File: src/rtl/can_bit_timing_if.sv
// ---------------------------------------------------------------------------
// can_bit_timing_if
// Groups the bus-side signals of the CAN bit-timing front end.
//   RX        raw bus line into the bit-timing block (1 = recessive)
//   ERROR     error flag fed back from the frame stage
//   SP        one-clock sample-point strobe
//   RX_S      sampled bit value
//   BIT_START one-clock strobe at the first clock of each SYNC_SEG
//   BUS_IDLE  high while the bit-timing block is idle
//   HSYNC     one-clock strobe on a hard synchronisation
// Modports:
//   master : the side that drives RX/ERROR and consumes the timing outputs
//   slave  : the bit-timing block itself
// ---------------------------------------------------------------------------
interface can_bit_timing_if;
  logic RX;
  logic ERROR;
  logic SP;
  logic RX_S;
  logic BIT_START;
  logic BUS_IDLE;
  logic HSYNC;

  modport master (
    output RX, ERROR,
    input  SP, RX_S, BIT_START, BUS_IDLE, HSYNC
  );

  modport slave (
    input  RX, ERROR,
    output SP, RX_S, BIT_START, BUS_IDLE, HSYNC
  );
endinterface

File: src/rtl/can_bit_timing.sv
// ---------------------------------------------------------------------------
// can_bit_timing
// Bit-timing front end for the CAN decoder: synchronises RX, hard-syncs on
// start-of-frame, resynchronises (SJW-limited) inside a frame and produces
// the sample-point strobe plus the sampled bit.
// Ports:
//   clock  system clock, rising edge
//   reset  synchronous active-high reset
//   bus    can_bit_timing_if.slave (RX, ERROR in; SP, RX_S, BIT_START,
//          BUS_IDLE, HSYNC out)
// Parameters: BRP (clocks per tq), TSEG1, TSEG2, SJW (all in tq).
// Optional feature: define TRIPLE_SAMPLE_EN to take RX_S as the majority of
// rx_q at the sample point and the two preceding tq ticks (needs TSEG1>=3).
// ---------------------------------------------------------------------------
module can_bit_timing #(
  parameter int BRP   = 4,
  parameter int TSEG1 = 5,
  parameter int TSEG2 = 2,
  parameter int SJW   = 1
) (
  input  logic            clock,
  input  logic            reset,
  can_bit_timing_if.slave bus
);

  localparam logic [0:0] ST_IDLE  = 1'b0;
  localparam logic [0:0] ST_FRAME = 1'b1;

  localparam int TQW = 6;
  localparam int QW  = 6;

  localparam logic [TQW-1:0] TQ_LAST = TQW'(BRP - 1);
  localparam logic [QW-1:0]  Q_SP    = QW'(TSEG1);
  localparam logic [QW-1:0]  Q_TSEG2 = QW'(TSEG2);
  localparam logic [QW-1:0]  Q_BIT   = QW'(1 + TSEG1 + TSEG2);
  localparam logic [QW-1:0]  Q_SJW   = QW'(SJW);

`ifdef TRIPLE_SAMPLE_EN
  if (TSEG1 < 3) begin : g_tseg1_check
    $error("can_bit_timing: TRIPLE_SAMPLE_EN requires TSEG1 >= 3");
  end
`endif

  function automatic logic [QW-1:0] clamp_sjw(input logic [QW-1:0] v);
    return (v > Q_SJW) ? Q_SJW : v;
  endfunction

  // Registers
  logic           sync1_q, rx_q, rx_prev_q;
  logic [0:0]     state_q, state_d;
  logic [TQW-1:0] tq_cnt_q, tq_cnt_d;
  logic [QW-1:0]  q_q, q_d;
  logic [QW-1:0]  ext_q, ext_d;
  logic [QW-1:0]  shr_q, shr_d;
  logic           synced_q, synced_d;
  logic           rx_s_q, rx_s_d;
  logic [3:0]     rec_q, rec_d;
  logic           bs_q, bs_d;

  // Combinational decode
  logic           fall, in_frame, hs, run, err, tick, rs, late, early;
  logic           sp, bit_end, sample;
  logic [TQW-1:0] tq_e;
  logic [QW-1:0]  q_e, ext_e, shr_e, ext_n, shr_n;
  logic           synced_e;

  assign fall     = rx_prev_q & ~rx_q;
  assign in_frame = (state_q == ST_FRAME);
  assign hs       = ~in_frame & fall;
  assign run      = in_frame | hs;
  assign err      = in_frame & bus.ERROR;

  // A hard sync makes the current clock the first clock of SYNC_SEG, so the
  // bit counters are viewed as zero in that cycle.
  assign tq_e     = hs ? '0 : tq_cnt_q;
  assign q_e      = hs ? '0 : q_q;
  assign ext_e    = hs ? '0 : ext_q;
  assign shr_e    = hs ? '0 : shr_q;
  assign synced_e = hs ? 1'b0 : synced_q;
  assign tick     = (tq_e == TQ_LAST);

  // Resync uses the pre-tick q; the new ext/shr apply on this very tick.
  assign rs    = in_frame & fall & rx_s_q & ~synced_q;
  assign late  = rs & (q_q != '0) & (q_q <= Q_SP);
  assign early = rs & (q_q > Q_SP);
  assign ext_n = late  ? clamp_sjw(q_q) : ext_e;
  assign shr_n = early ? clamp_sjw(Q_BIT - q_q) : shr_e;

  assign sp      = run & tick & (q_e == Q_SP + ext_n);
  // ">=" lets an early edge whose shortened end is already behind us end
  // the bit on the current tick.
  assign bit_end = run & tick & (q_e >= Q_SP + ext_n + Q_TSEG2 - shr_n);

`ifdef TRIPLE_SAMPLE_EN
  logic [1:0] hist_q, hist_d;

  function automatic logic maj3(input logic a, input logic b, input logic c);
    return (a & b) | (a & c) | (b & c);
  endfunction

  assign sample = maj3(rx_q, hist_q[1], hist_q[0]);

  always_comb begin
    hist_d = hist_q;
    if (run && tick) hist_d = {hist_q[0], rx_q};
  end

  always_ff @(posedge clock) begin
    if (reset) hist_q <= 2'b11;
    else       hist_q <= hist_d;
  end
`else
  assign sample = rx_q;
`endif

  always_comb begin
    state_d  = state_q;
    tq_cnt_d = tq_cnt_q;
    q_d      = q_q;
    ext_d    = ext_q;
    shr_d    = shr_q;
    synced_d = synced_q;
    rx_s_d   = rx_s_q;
    rec_d    = rec_q;
    bs_d     = 1'b0;
    if (err) begin
      // ERROR overrides resync and bit end
      state_d = ST_IDLE;
      rec_d   = '0;
    end else if (run) begin
      state_d  = ST_FRAME;
      tq_cnt_d = tick ? '0 : tq_e + 6'd1;
      q_d      = bit_end ? '0 : (tick ? q_e + 6'd1 : q_e);
      ext_d    = bit_end ? '0 : ext_n;
      shr_d    = bit_end ? '0 : shr_n;
      synced_d = bit_end ? 1'b0 : (synced_e | rs);
      bs_d     = bit_end;
      rec_d    = hs ? '0 : rec_q;
      if (sp) begin
        rx_s_d = sample;
        if (sample) begin
          rec_d = rec_q + 4'd1;
          // 11th consecutive recessive sample: bus is idle
          if (rec_q == 4'd10) state_d = ST_IDLE;
        end else begin
          rec_d = '0;
        end
      end
    end
  end

  always_ff @(posedge clock) begin
    if (reset) begin
      sync1_q   <= 1'b1;
      rx_q      <= 1'b1;
      rx_prev_q <= 1'b1;
      state_q   <= ST_IDLE;
      tq_cnt_q  <= 6'd1;
      q_q       <= 6'd1;
      ext_q     <= '0;
      shr_q     <= '0;
      synced_q  <= 1'b0;
      rx_s_q    <= 1'b1;
      rec_q     <= 4'd1;
      bs_q      <= 1'b0;
    end else begin
      sync1_q   <= bus.RX;
      rx_q      <= sync1_q;
      rx_prev_q <= rx_q;
      state_q   <= state_d;
      tq_cnt_q  <= tq_cnt_d;
      q_q       <= q_d;
      ext_q     <= ext_d;
      shr_q     <= shr_d;
      synced_q  <= synced_d;
      rx_s_q    <= rx_s_d;
      rec_q     <= rec_d;
      bs_q      <= bs_d;
    end
  end

  // Strobes are masked while reset is asserted so a mid-bit reset never
  // produces a sample point.
  assign bus.SP        = sp & ~reset;
  assign bus.HSYNC     = hs & ~reset;
  assign bus.BIT_START = (bs_q | hs) & ~reset;
  assign bus.RX_S      = (sp & ~reset) ? sample : rx_s_q;
  assign bus.BUS_IDLE  = ~in_frame & ~hs;

endmodule
File: src/flat_wrapper.sv
// flat-port wrapper written by rule: the top's interface ports become plain ports
module can_bit_timing_flat 
#(
  parameter int BRP   = 4,
  parameter int TSEG1 = 5,
  parameter int TSEG2 = 2,
  parameter int SJW   = 1
)
  (clock, reset, bus_RX, bus_ERROR, bus_SP, bus_RX_S, bus_BIT_START, bus_BUS_IDLE, bus_HSYNC);
  can_bit_timing_if bus_i ();
  input  logic clock;
  input  logic reset;
  input wire logic [$bits(bus_i.RX)-1:0] bus_RX;
  input wire logic [$bits(bus_i.ERROR)-1:0] bus_ERROR;
  output wire logic [$bits(bus_i.SP)-1:0] bus_SP;
  output wire logic [$bits(bus_i.RX_S)-1:0] bus_RX_S;
  output wire logic [$bits(bus_i.BIT_START)-1:0] bus_BIT_START;
  output wire logic [$bits(bus_i.BUS_IDLE)-1:0] bus_BUS_IDLE;
  output wire logic [$bits(bus_i.HSYNC)-1:0] bus_HSYNC;
  assign bus_i.RX = bus_RX;
  assign bus_i.ERROR = bus_ERROR;
  assign bus_SP = bus_i.SP;
  assign bus_RX_S = bus_i.RX_S;
  assign bus_BIT_START = bus_i.BIT_START;
  assign bus_BUS_IDLE = bus_i.BUS_IDLE;
  assign bus_HSYNC = bus_i.HSYNC;
  can_bit_timing #(.BRP(BRP), .TSEG1(TSEG1), .TSEG2(TSEG2), .SJW(SJW)) u_core (.clock(clock), .reset(reset), .bus(bus_i));
endmodule
File: config.mk
export PLATFORM = asap7
export DESIGN_NAME = can_bit_timing_flat
export DESIGN_NICKNAME = d
export VERILOG_FILES = /design/src/rtl/can_bit_timing_if.sv /design/src/rtl/can_bit_timing.sv /design/src/flat_wrapper.sv
export SDC_FILE = /design/constraint.sdc
export NUM_CORES = 1
export LEC_CHECK = 0
export BUFFER_PORTS_ARGS = -buffer_cell BUFx2_ASAP7_75t_R
export CAP_MARGIN = 20
export CELL_PAD_IN_SITES_DETAIL_PLACEMENT = 1
export CELL_PAD_IN_SITES_GLOBAL_PLACEMENT = 1
export CORE_MARGIN = 1.5
export CORE_UTILIZATION = 50
export CORNER = BC
export DETAILED_ROUTE_END_ITERATION = 8
export PLACE_DENSITY = 0.83
export SLEW_MARGIN = 40
export SYNTH_ARGS = -nofsm -noshare
export SYNTH_HDL_FRONTEND = slang
export SYNTH_SLANG_ARGS = --single-unit
File: constraint.sdc
# times in ps, capacitances in fF
create_clock -name clock -period 540 [get_ports clock]
set_input_delay 81 -clock clock [delete_from_list [all_inputs] [get_ports clock]]
set_output_delay 81 -clock clock [all_outputs]
set_load 2 [all_outputs]
==> results.ini, run 1 <==
[route]
drc=0
routedWlPerCell_um=2.07
vias=2805
ant_nets=0
first_iter_violations=84
firstDrtPassIters=4
viasPerCell=7.44
wl_um=780

[clock_tree]
cts_tree=done
cts_buffers=5
cts_root_buf=BUFx2
cts_hold_buf=0
cts.sinks=35
clk_path_buf_depth=2
clk_pin_slew_worst_paths_ps=27
postCtsSetupBuffers=0
insertion_delay_ps=40
cts_resized=0
cts_htree_levels=2

[power]
seq_power_share=0.586
power_density_nw_per_um2=4250
switching_share=0.290
comb_power_share=0.111
switching_power_mw=0.0498
p_leak_nw=27.4
clock_power_share=0.303
peakVddDrop_v=0.000968
internal-power_mw=0.122

[layout]
final_cell_mix=35 x DFFHQNx1, 28 x INVx1, 23 x OA21x2
antennaDiodeCount=0
final_common_cell=DFFHQNx1
drive_gt1_frac=0.355
area_growth_pct=3.09
multiInputGateArea_um2=25.6
stdcell_area_um2=40.4
num-fill-cells=564
final_core_util=0.531
ff_latch_area_um2=10.2
fin_nets=318

[global_route]
grt_use_total=0.0700
grt-ovfl-total=0
grt_pass1_vias=2685
grt_first_pass_wirelength_mm=1.27
grt_start_max_net_pins=19

[yosys]
synth_seq_area_share=0.260
syn_inst=315
yosysUniqueCellTypes=42
yosys_register_bits=35
ys.flop_type=DFFHQNx1
avgSynthCellArea_um2=0.124
async_reset_ff_frac=0
synth_area_um2=39.2
ys_warn_count=1
syn_nets=321

[floorplanning]
num_rows=32
start_util=0.515
fp.dieArea_um2=140
die_height_um=11.9
coreArea_um2=76.0
boundaryPins=9
die_w_um=11.9

[timing]
worst_pin_slew_ps=91.8
finalCriticalPeriod_ps=484
slew_violations=0
finClkSkew_ps=4.39
holdWs_ps=29.8
finalHoldViolCount=0
finalSetupViolCount=0
slew_headroom=0.713
max_freq_mhz=2070
fin_setup_tns_ps=0
setup_slack_ps=56.2
rsz0062_at_grt=no
finalCritPeriodShare=0.896

[placed_design]
gp_congestion=0.542
dp_hpwl_um=607
dp_worst_setup_slack_ps=57.4
io_buffers=8
place_area_um2=39.8

[critical_path]
cp_max_fo=10
worstPathArrival_ps=514
critPathKind=register to register
worstPathRequired_ps=570
worstSetupStartpointType=register
cp-end-kind=register

[outcome]
status=complete, no violations

[hold_path]
hold_class=register to register

[job]
cap_violations=0

-- sequential cells by signal (all words and copies together), names as in the netlist --
| signal | cells |
|---|---|
| u_core.sync1_q | 1 |
| u_core.rec_q | 4 |
| u_core.synced_q | 1 |
| u_core.rx_s_q | 1 |
| u_core.in_frame | 1 |
| u_core.q_q | 6 |
| u_core.ext_q | 6 |
| u_core.shr_q | 6 |
| u_core.tq_cnt_q | 6 |
| u_core.rx_prev_q | 1 |
| u_core.bs_q | 1 |
| u_core.rx_q | 1 |
-- cell usage after synthesis (5+ instances only) --
master | count | area share
AND2x2 | 16 | 0.036
NAND2x1 | 17 | 0.038
OR3x1 | 20 | 0.045
OR4x1 | 6 | 0.016
NOR2x2 | 5 | 0.019
OA21x2 | 23 | 0.060
INVx1 | 28 | 0.031
AND3x1 | 19 | 0.042
DFFHQNx1 | 35 | 0.26
OAI21x1 | 5 | 0.015
BUFx6f | 7 | 0.026
OA211x2 | 11 | 0.033
BUFx2 | 11 | 0.020
XOR2x2 | 5 | 0.020
AND4x1 | 10 | 0.026
OR5x1 | 5 | 0.015
OR2x2 | 5 | 0.011
AOI21x1 | 9 | 0.027
NOR2x1 | 13 | 0.029
XNOR2x2 | 14 | 0.057
AO21x1 | 13 | 0.029
-- routing by layer --
metal / up-vias / part of all wire / wire [um] / global-route usage
M2: 1559 / 0.42 / 330 / 0.172
M6: 0 / 0 / 0 / 0
M1: 1101 / - / - / -
M3: 132 / 0.48 / 374 / 0.137
M4: 13 / 0.079 / 62 / 0.0153
M5: 0 / 0.015 / 12 / 0.0158
M7: - / 0 / 0 / 0
-- power groups by stage --
stage	clock [mW]	combinational (mW)	sequential (mW)
finish	0.0520	0.0190	0.101
global route	0.0552	0.0198	0.101
CTS	0.0526	0.0190	0.101
detailed placement	0	0.0189	0.105
global placement	0	0.0187	0.105
floorplan	0	0.0189	0.103
-- worst max-delay path, stage by stage (launching register included) --
cell and delay (ps):
DFFHQNx1 66, OA211x2 37, AND4x2 32, AO21x2 25, NOR2x1 15, XOR2x2 24
FAx1 40, FAx1 54, AO21x1 20, AO221x1 20, OA211x2 27, OR3x1 25
AO221x1 37, OA21x2 39, NOR2x2 9
-- per-stage QoR --
| stage | instances | total power [mW] |
|---|---|---|
| 2_1_floorplan | 315 | 0.122 |
| 3_3_place_gp | 369 | 0.123 |
| 3_5_place_dp | 369 | 0.124 |
| 4_1_cts | 377 | 0.172 |
| 5_1_grt | 377 | 0.176 |
| 6_report | 377 | 0.172 |
-- area by class of cell --
cell class                      instances  share of cell area
Multi-Input combinational cell        230               0.634
Sequential cell                        35               0.253
Tap cell                               64              0.0462
Inverter                               30              0.0339
Timing Repair Buffer                   10              0.0188
Clock buffer                            6              0.0108
Clock inverter                          2             0.00361
-- worst paths after layout --
kind                  startpoint               to  slack [ps]  cells after the start
setup / recovery   u_core.q_q[1]  u_core.ext_q[3]          56                     14
hold reg to reg   u_core.sync1_q      u_core.rx_q          30                      1
setup reg to reg   u_core.q_q[1]  u_core.ext_q[3]          56                     14
hold / removal    u_core.sync1_q      u_core.rx_q          30                      1
-- logic make-up (layout without fill, tap and decap cells) --
logic type | Yosys count | count (layout) | synth area share
compound gates | 82 | 82 | 0.250
xor+xnor | 21 | 21 | 0.0867
fa+ha+maj | 4 | 4 | 0.0171
buf+inv | 50 | 48 | 0.0859
flops | 35 | 35 | 0.260
simple gates | 123 | 123 | 0.300
No activity file was read; power rests on OpenSTA's default activity.
==> run 2: changes to the inputs <==
--- a/config.mk
+++ b/config.mk
@@ -7,13 +7,11 @@
 export LEC_CHECK = 0
 export BUFFER_PORTS_ARGS = -buffer_cell BUFx2_ASAP7_75t_R
 export CAP_MARGIN = 20
-export CELL_PAD_IN_SITES_DETAIL_PLACEMENT = 1
-export CELL_PAD_IN_SITES_GLOBAL_PLACEMENT = 1
 export CORE_MARGIN = 1.5
 export CORE_UTILIZATION = 50
 export CORNER = BC
 export DETAILED_ROUTE_END_ITERATION = 8
-export PLACE_DENSITY = 0.83
+export PLACE_DENSITY = 0.76
 export SLEW_MARGIN = 40
 export SYNTH_ARGS = -nofsm -noshare
 export SYNTH_HDL_FRONTEND = slang
==> run 2 against run 1 <==
Power increased by 12%. Worst hold slack better by 3.2 ps. Cell area increased by 0.72%. Fmax fell by 0.38%. Worst setup slack worse by 1.8 ps. Core utilization increased by 0.38 points. Via count down 0.46%. Wire length decreased by 9.9%. Clock skew is 0.43 ps higher. Clock power grew 41%. Combinational power barely moved. Largest power group unchanged. Sequential share of layout area fell by 0.18 points.
==> results.ini, run 2 (synthesized netlist as in run 1, its figures left out) <==
[outcome]
status=complete, no violations

[hold_path]
hold_start=u_core.sync1_q
whs_path_depth=1
hold_class=register to register
holdPathEnd=u_core.rx_q

[critical_path]
worstSetupStartpointType=register
r2r-start=u_core.q_q[1]
path_cells=OA211x2 -> AND4x2 -> AO21x2 -> NOR2x1 -> XOR2x2 -> FAx1 -> FAx1 -> AO21x1 -> AO221x1 -> OA211x2 -> OR3x1 -> AO221x1 -> OA21x2 -> NOR2x2
cp_max_fo=10
r2r_cells=14
cp-end-kind=register
critPathKind=register to register
reg2reg_to=u_core.ext_q[5]
worstPathArrival_ps=516
worst_path_largest_cell_delay_ps=66
worstPathRequired_ps=570
ff2ff_setup_slack_ps=54
slowest_stage=DFFHQNx1

[job]
cap_violations=0

[clock_tree]
cts_buffers=5
clk_pin_slew_worst_paths_ps=27
cts_hold_buf=0
clk_path_buf_depth=2
cts_tree=done
cts_root_buf=BUFx2
cts_resized=0
insertion_delay_ps=39
cts_htree_levels=2
cts.sinks=35
postCtsSetupBuffers=0

[power]
power_density_nw_per_um2=4730
p_leak_nw=27.8
peakVddDrop_v=0.00172

[floorplanning]
boundaryPins=9
num_rows=32
die_height_um=11.9
die_w_um=11.9
coreArea_um2=76.0
fp.dieArea_um2=140
start_util=0.515

[global_route]
grt_first_pass_wirelength_mm=1.14
grt_start_max_net_pins=19
grt_use_total=0.0624
grt_pass1_vias=2460
grt-ovfl-total=0

[layout]
fin_nets=318
final_common_cell=DFFHQNx1
drive_gt1_frac=0.353
stdcell_count=376
area_growth_pct=3.83
final_cell_mix=35 x DFFHQNx1, 28 x INVx1, 23 x OA21x2
final_core_util=0.535
antennaDiodeCount=0

[timing]
rsz0062_at_grt=no
slew_violations=0
finClkSkew_ps=4.82
worst_pin_slew_ps=88.4
finalCritPeriodShare=0.899
setup_slack_ps=54.3
finalCriticalPeriod_ps=486
fin_setup_tns_ps=0
slew_headroom=0.724
finalHoldViolCount=0
holdWs_ps=33.0
finalSetupViolCount=0
max_freq_mhz=2060

[route]
firstDrtPassIters=4
vias=2792
ant_nets=0
m2_length_um=274
first_iter_violations=87
wl_um=703
routedWlPerCell_um=1.87
viasPerCell=7.43
route.m3.wl_um=348
dr_wl_m4_um=70
drc=0

[placed_design]
io_buffers=8
dp_cells=369
gp_congestion=0.562
dp_worst_setup_slack_ps=61.9
dp_hpwl_um=536

==> run 2: cell types whose count changed in the layout (fill, tap and decap cells not counted), sizes merged <==
cell and change:
INV -1
==> run 2: layout make-up <==
cell class                 instances  area [um2]
clock buffer                       6       0.802
clock inverter                     1      0.0729
fill                             400        35.4
inverter                          30        1.37
multi-input combinational        230        25.6
sequential                        35        10.2
tap                               64        1.87
timing repair buffer              10       0.758
==> run 2: worst max path at each step <==
stage                          start               to  slack [ps]  cells after the start
global placement       u_core.q_q[1]  u_core.ext_q[1]          68                     14
global route           u_core.q_q[1]  u_core.ext_q[5]          43                     14
CTS                    u_core.q_q[1]  u_core.ext_q[5]          60                     14
finish                 u_core.q_q[1]  u_core.ext_q[5]          54                     14
detailed placement     u_core.q_q[1]  u_core.ext_q[5]          62                     14
floorplan           u_core.rx_prev_q  u_core.ext_q[1]         101                     16
==> run 2: layer usage <==
metal	vias to the layer above	track usage	share of wire
M7	-	0	0
M6	0	0	0
M5	0	0.0161	0.014
M4	9	0.0110	0.10
M3	178	0.125	0.50
M2	1505	0.151	0.39
M1	1100	-	-
==> run 2: worst max-delay path, delay by kind of cell (launching register included) <==
| family | cells | cell delay (ps) |
|---|---|---|
| compound gates | 7 | 203 |
| fa+ha+maj | 2 | 97 |
| simple gates | 4 | 81 |
| flops | 1 | 66 |
| xor+xnor | 1 | 24 |
==> run 2: per-stage QoR <==
stage | power (mW) | area [um2]
4_1_cts | 0.194 | 40.7
2_1_floorplan | 0.122 | 39.2
5_1_grt | 0.198 | 40.7
3_5_place_dp | 0.123 | 39.8
3_3_place_gp | 0.123 | 39.8
6_report | 0.193 | 40.7
==> run 2: power by group <==
group	internal, mW	switching (mW)
Clock	0.0381	0.0351
Combinational	0.00674	0.0120
Sequential	0.0983	0.00234
Total	0.143	0.0494
==> run 3: changes to the inputs <==
--- a/config.mk
+++ b/config.mk
@@ -11,7 +11,9 @@
 export CORE_UTILIZATION = 50
 export CORNER = BC
 export DETAILED_ROUTE_END_ITERATION = 8
+export GPL_TIMING_DRIVEN = 0
 export PLACE_DENSITY = 0.76
+export SKIP_LAST_GASP = 1
 export SLEW_MARGIN = 40
 export SYNTH_ARGS = -nofsm -noshare
 export SYNTH_HDL_FRONTEND = slang
==> run 3 against run 2 <==
Clock skew is 0.94 ps lower. Cell area grew 4.0%. Combinational power grew 19%. Critical path depth is 2 higher. Flip-flop and latch count stayed put. Fmax up 2.1%. Worst setup slack better by 10 ps. Die area stayed put. Sequential share of layout area fell by 0.98 points. Global-route usage up 0.090 points. Clock power down 15%. Sequential power about the same. Critical path type unchanged. Largest power group unchanged.
==> results.ini, run 3 (synthesized netlist as in run 1, its figures left out) <==
[timing]
slew_violations=0
finalSetupViolCount=0
max_freq_mhz=2100
fin_setup_tns_ps=0
finClkSkew_ps=3.88
finalCritPeriodShare=0.881
slew_headroom=0.748
finalHoldViolCount=0
finalCriticalPeriod_ps=476
worst_pin_slew_ps=80.7
rsz0062_at_grt=no

[critical_path]
ff2ff_setup_slack_ps=64
crit_buf_inv=2
critPathTopFamily=compound AO/OA/AOI/OAI gates
worstSetupStartpointType=register
worst_path_largest_cell_delay_ps=58
worstPathRequired_ps=570
path_cells=BUFx6f -> OA211x2 -> AND4x2 -> AO21x2 -> NOR2x1 -> XOR2x2 -> FAx1 -> FAx1 -> AO21x1 -> AO221x1 -> OA211x2 -> OR3x1 -> AO221x1 -> BUFx6f -> OA21x2 -> NOR2x2
cp-end-kind=register
slowest_stage=FAx1
worstPathArrival_ps=505
critPathKind=register to register
cp_max_fo=10

[route]
first_iter_violations=88
firstDrtPassIters=4
drc=0
wl_um=699
ant_nets=0
viasPerCell=7.22
vias=2843
routedWlPerCell_um=1.77

[layout]
ff_latch_area_um2=10.2
area_growth_pct=8.04
fin_nets=336
num-fill-cells=420
stdcell_count=394
antennaDiodeCount=0
drive_gt1_frac=0.388
multiInputGateArea_um2=25.6
final_cell_mix=35 x DFFHQNx1, 28 x INVx1, 24 x BUFx2
final_common_cell=DFFHQNx1

[clock_tree]
cts_root_buf=BUFx2
clk_pin_slew_worst_paths_ps=27
clk_path_buf_depth=2
cts_resized=0
postCtsSetupBuffers=0
cts.sinks=35
insertion_delay_ps=39
cts_tree=done
cts_hold_buf=0
cts_htree_levels=2
cts_buffers=5

[power]
report.power.total_mw=0.184
peakVddDrop_v=0.00136
p_leak_nw=30.3
power_density_nw_per_um2=4350

[floorplanning]
coreArea_um2=76.0
start_util=0.515
fp.dieArea_um2=140
boundaryPins=9
die_w_um=11.9
die_height_um=11.9
num_rows=32

[placed_design]
gp_congestion=0.558
dp_hpwl_um=546
dp_cells=387
io_buffers=8

[global_route]
grt-ovfl-total=0
grt_first_pass_wirelength_mm=1.17
grt_pass1_vias=2625
grt_use_total=0.0633
grt_start_max_net_pins=12

[hold_path]
hold_class=register to register

[job]
cap_violations=0

[outcome]
status=complete, no violations

[run 3: cell count changes in the layout (fill, tap and decap cells not counted), sizes merged]
cell,before,now
BUF,16,34
[run 3: routing by layer]
metal | global-route usage | wire (um) | vias to the layer above | share of wire
M1 | - | - | 1136 | -
M4 | 0.0110 | 58 | 16 | 0.083
M6 | 0 | 0 | 0 | 0
M3 | 0.125 | 342 | 139 | 0.49
M5 | 0.0218 | 19 | 0 | 0.027
M7 | 0 | 0 | - | 0
M2 | 0.150 | 278 | 1552 | 0.40
[run 3: worst paths after layout]
check	startpoint	endpoint	cells past startpoint
setup / recovery	u_core.q_q[1]	u_core.ext_q[3]	16
hold / removal	u_core.sync1_q	u_core.rx_q	1
setup reg to reg	u_core.q_q[1]	u_core.ext_q[3]	16
hold reg to reg	u_core.sync1_q	u_core.rx_q	1
[run 3: final cells by class]
| class | count | area share |
|---|---|---|
| buffer | 20 | 0.0472 |
| clock buffer | 6 | 0.0141 |
| clock inverter | 1 | 0.00241 |
| inverter | 30 | 0.0324 |
| multi-input combinational | 230 | 0.605 |
| sequential | 35 | 0.241 |
| tap | 64 | 0.0441 |
| timing repair buffer | 8 | 0.0138 |
[run 3: worst register-to-register path: stages (launching register included)]
cell	delay, ps
DFFHQNx1	42
BUFx6f	18
OA211x2	29
AND4x2	33
AO21x2	25
NOR2x1	15
XOR2x2	24
FAx1	42
FAx1	58
AO21x1	21
AO221x1	20
OA211x2	27
OR3x1	26
AO221x1	26
BUFx6f	16
OA21x2	32
NOR2x2	12
[run 3: stage by stage]
| stage | util | worst slack (ps) | area, um2 | hold WS [ps] |
|---|---|---|---|---|
| CTS | 0.557 | 65.3 | 42.3 | 31.7 |
| floorplan | - | 101 | 39.2 | 30.4 |
| finish | 0.557 | 64.3 | 42.3 | 31.7 |
| detailed placement | 0.548 | 67.1 | 41.6 | 30.9 |
| global placement | 0.548 | 69.2 | 41.6 | 30.7 |
| global route | 0.557 | 46.8 | 42.3 | 32.5 |
[run 3: where the power goes]
group | switching, mW | internal, mW
combinational | 0.0138 | 0.00854
sequential | 0.00101 | 0.0983
clock | 0.0358 | 0.0267
total | 0.0506 | 0.134
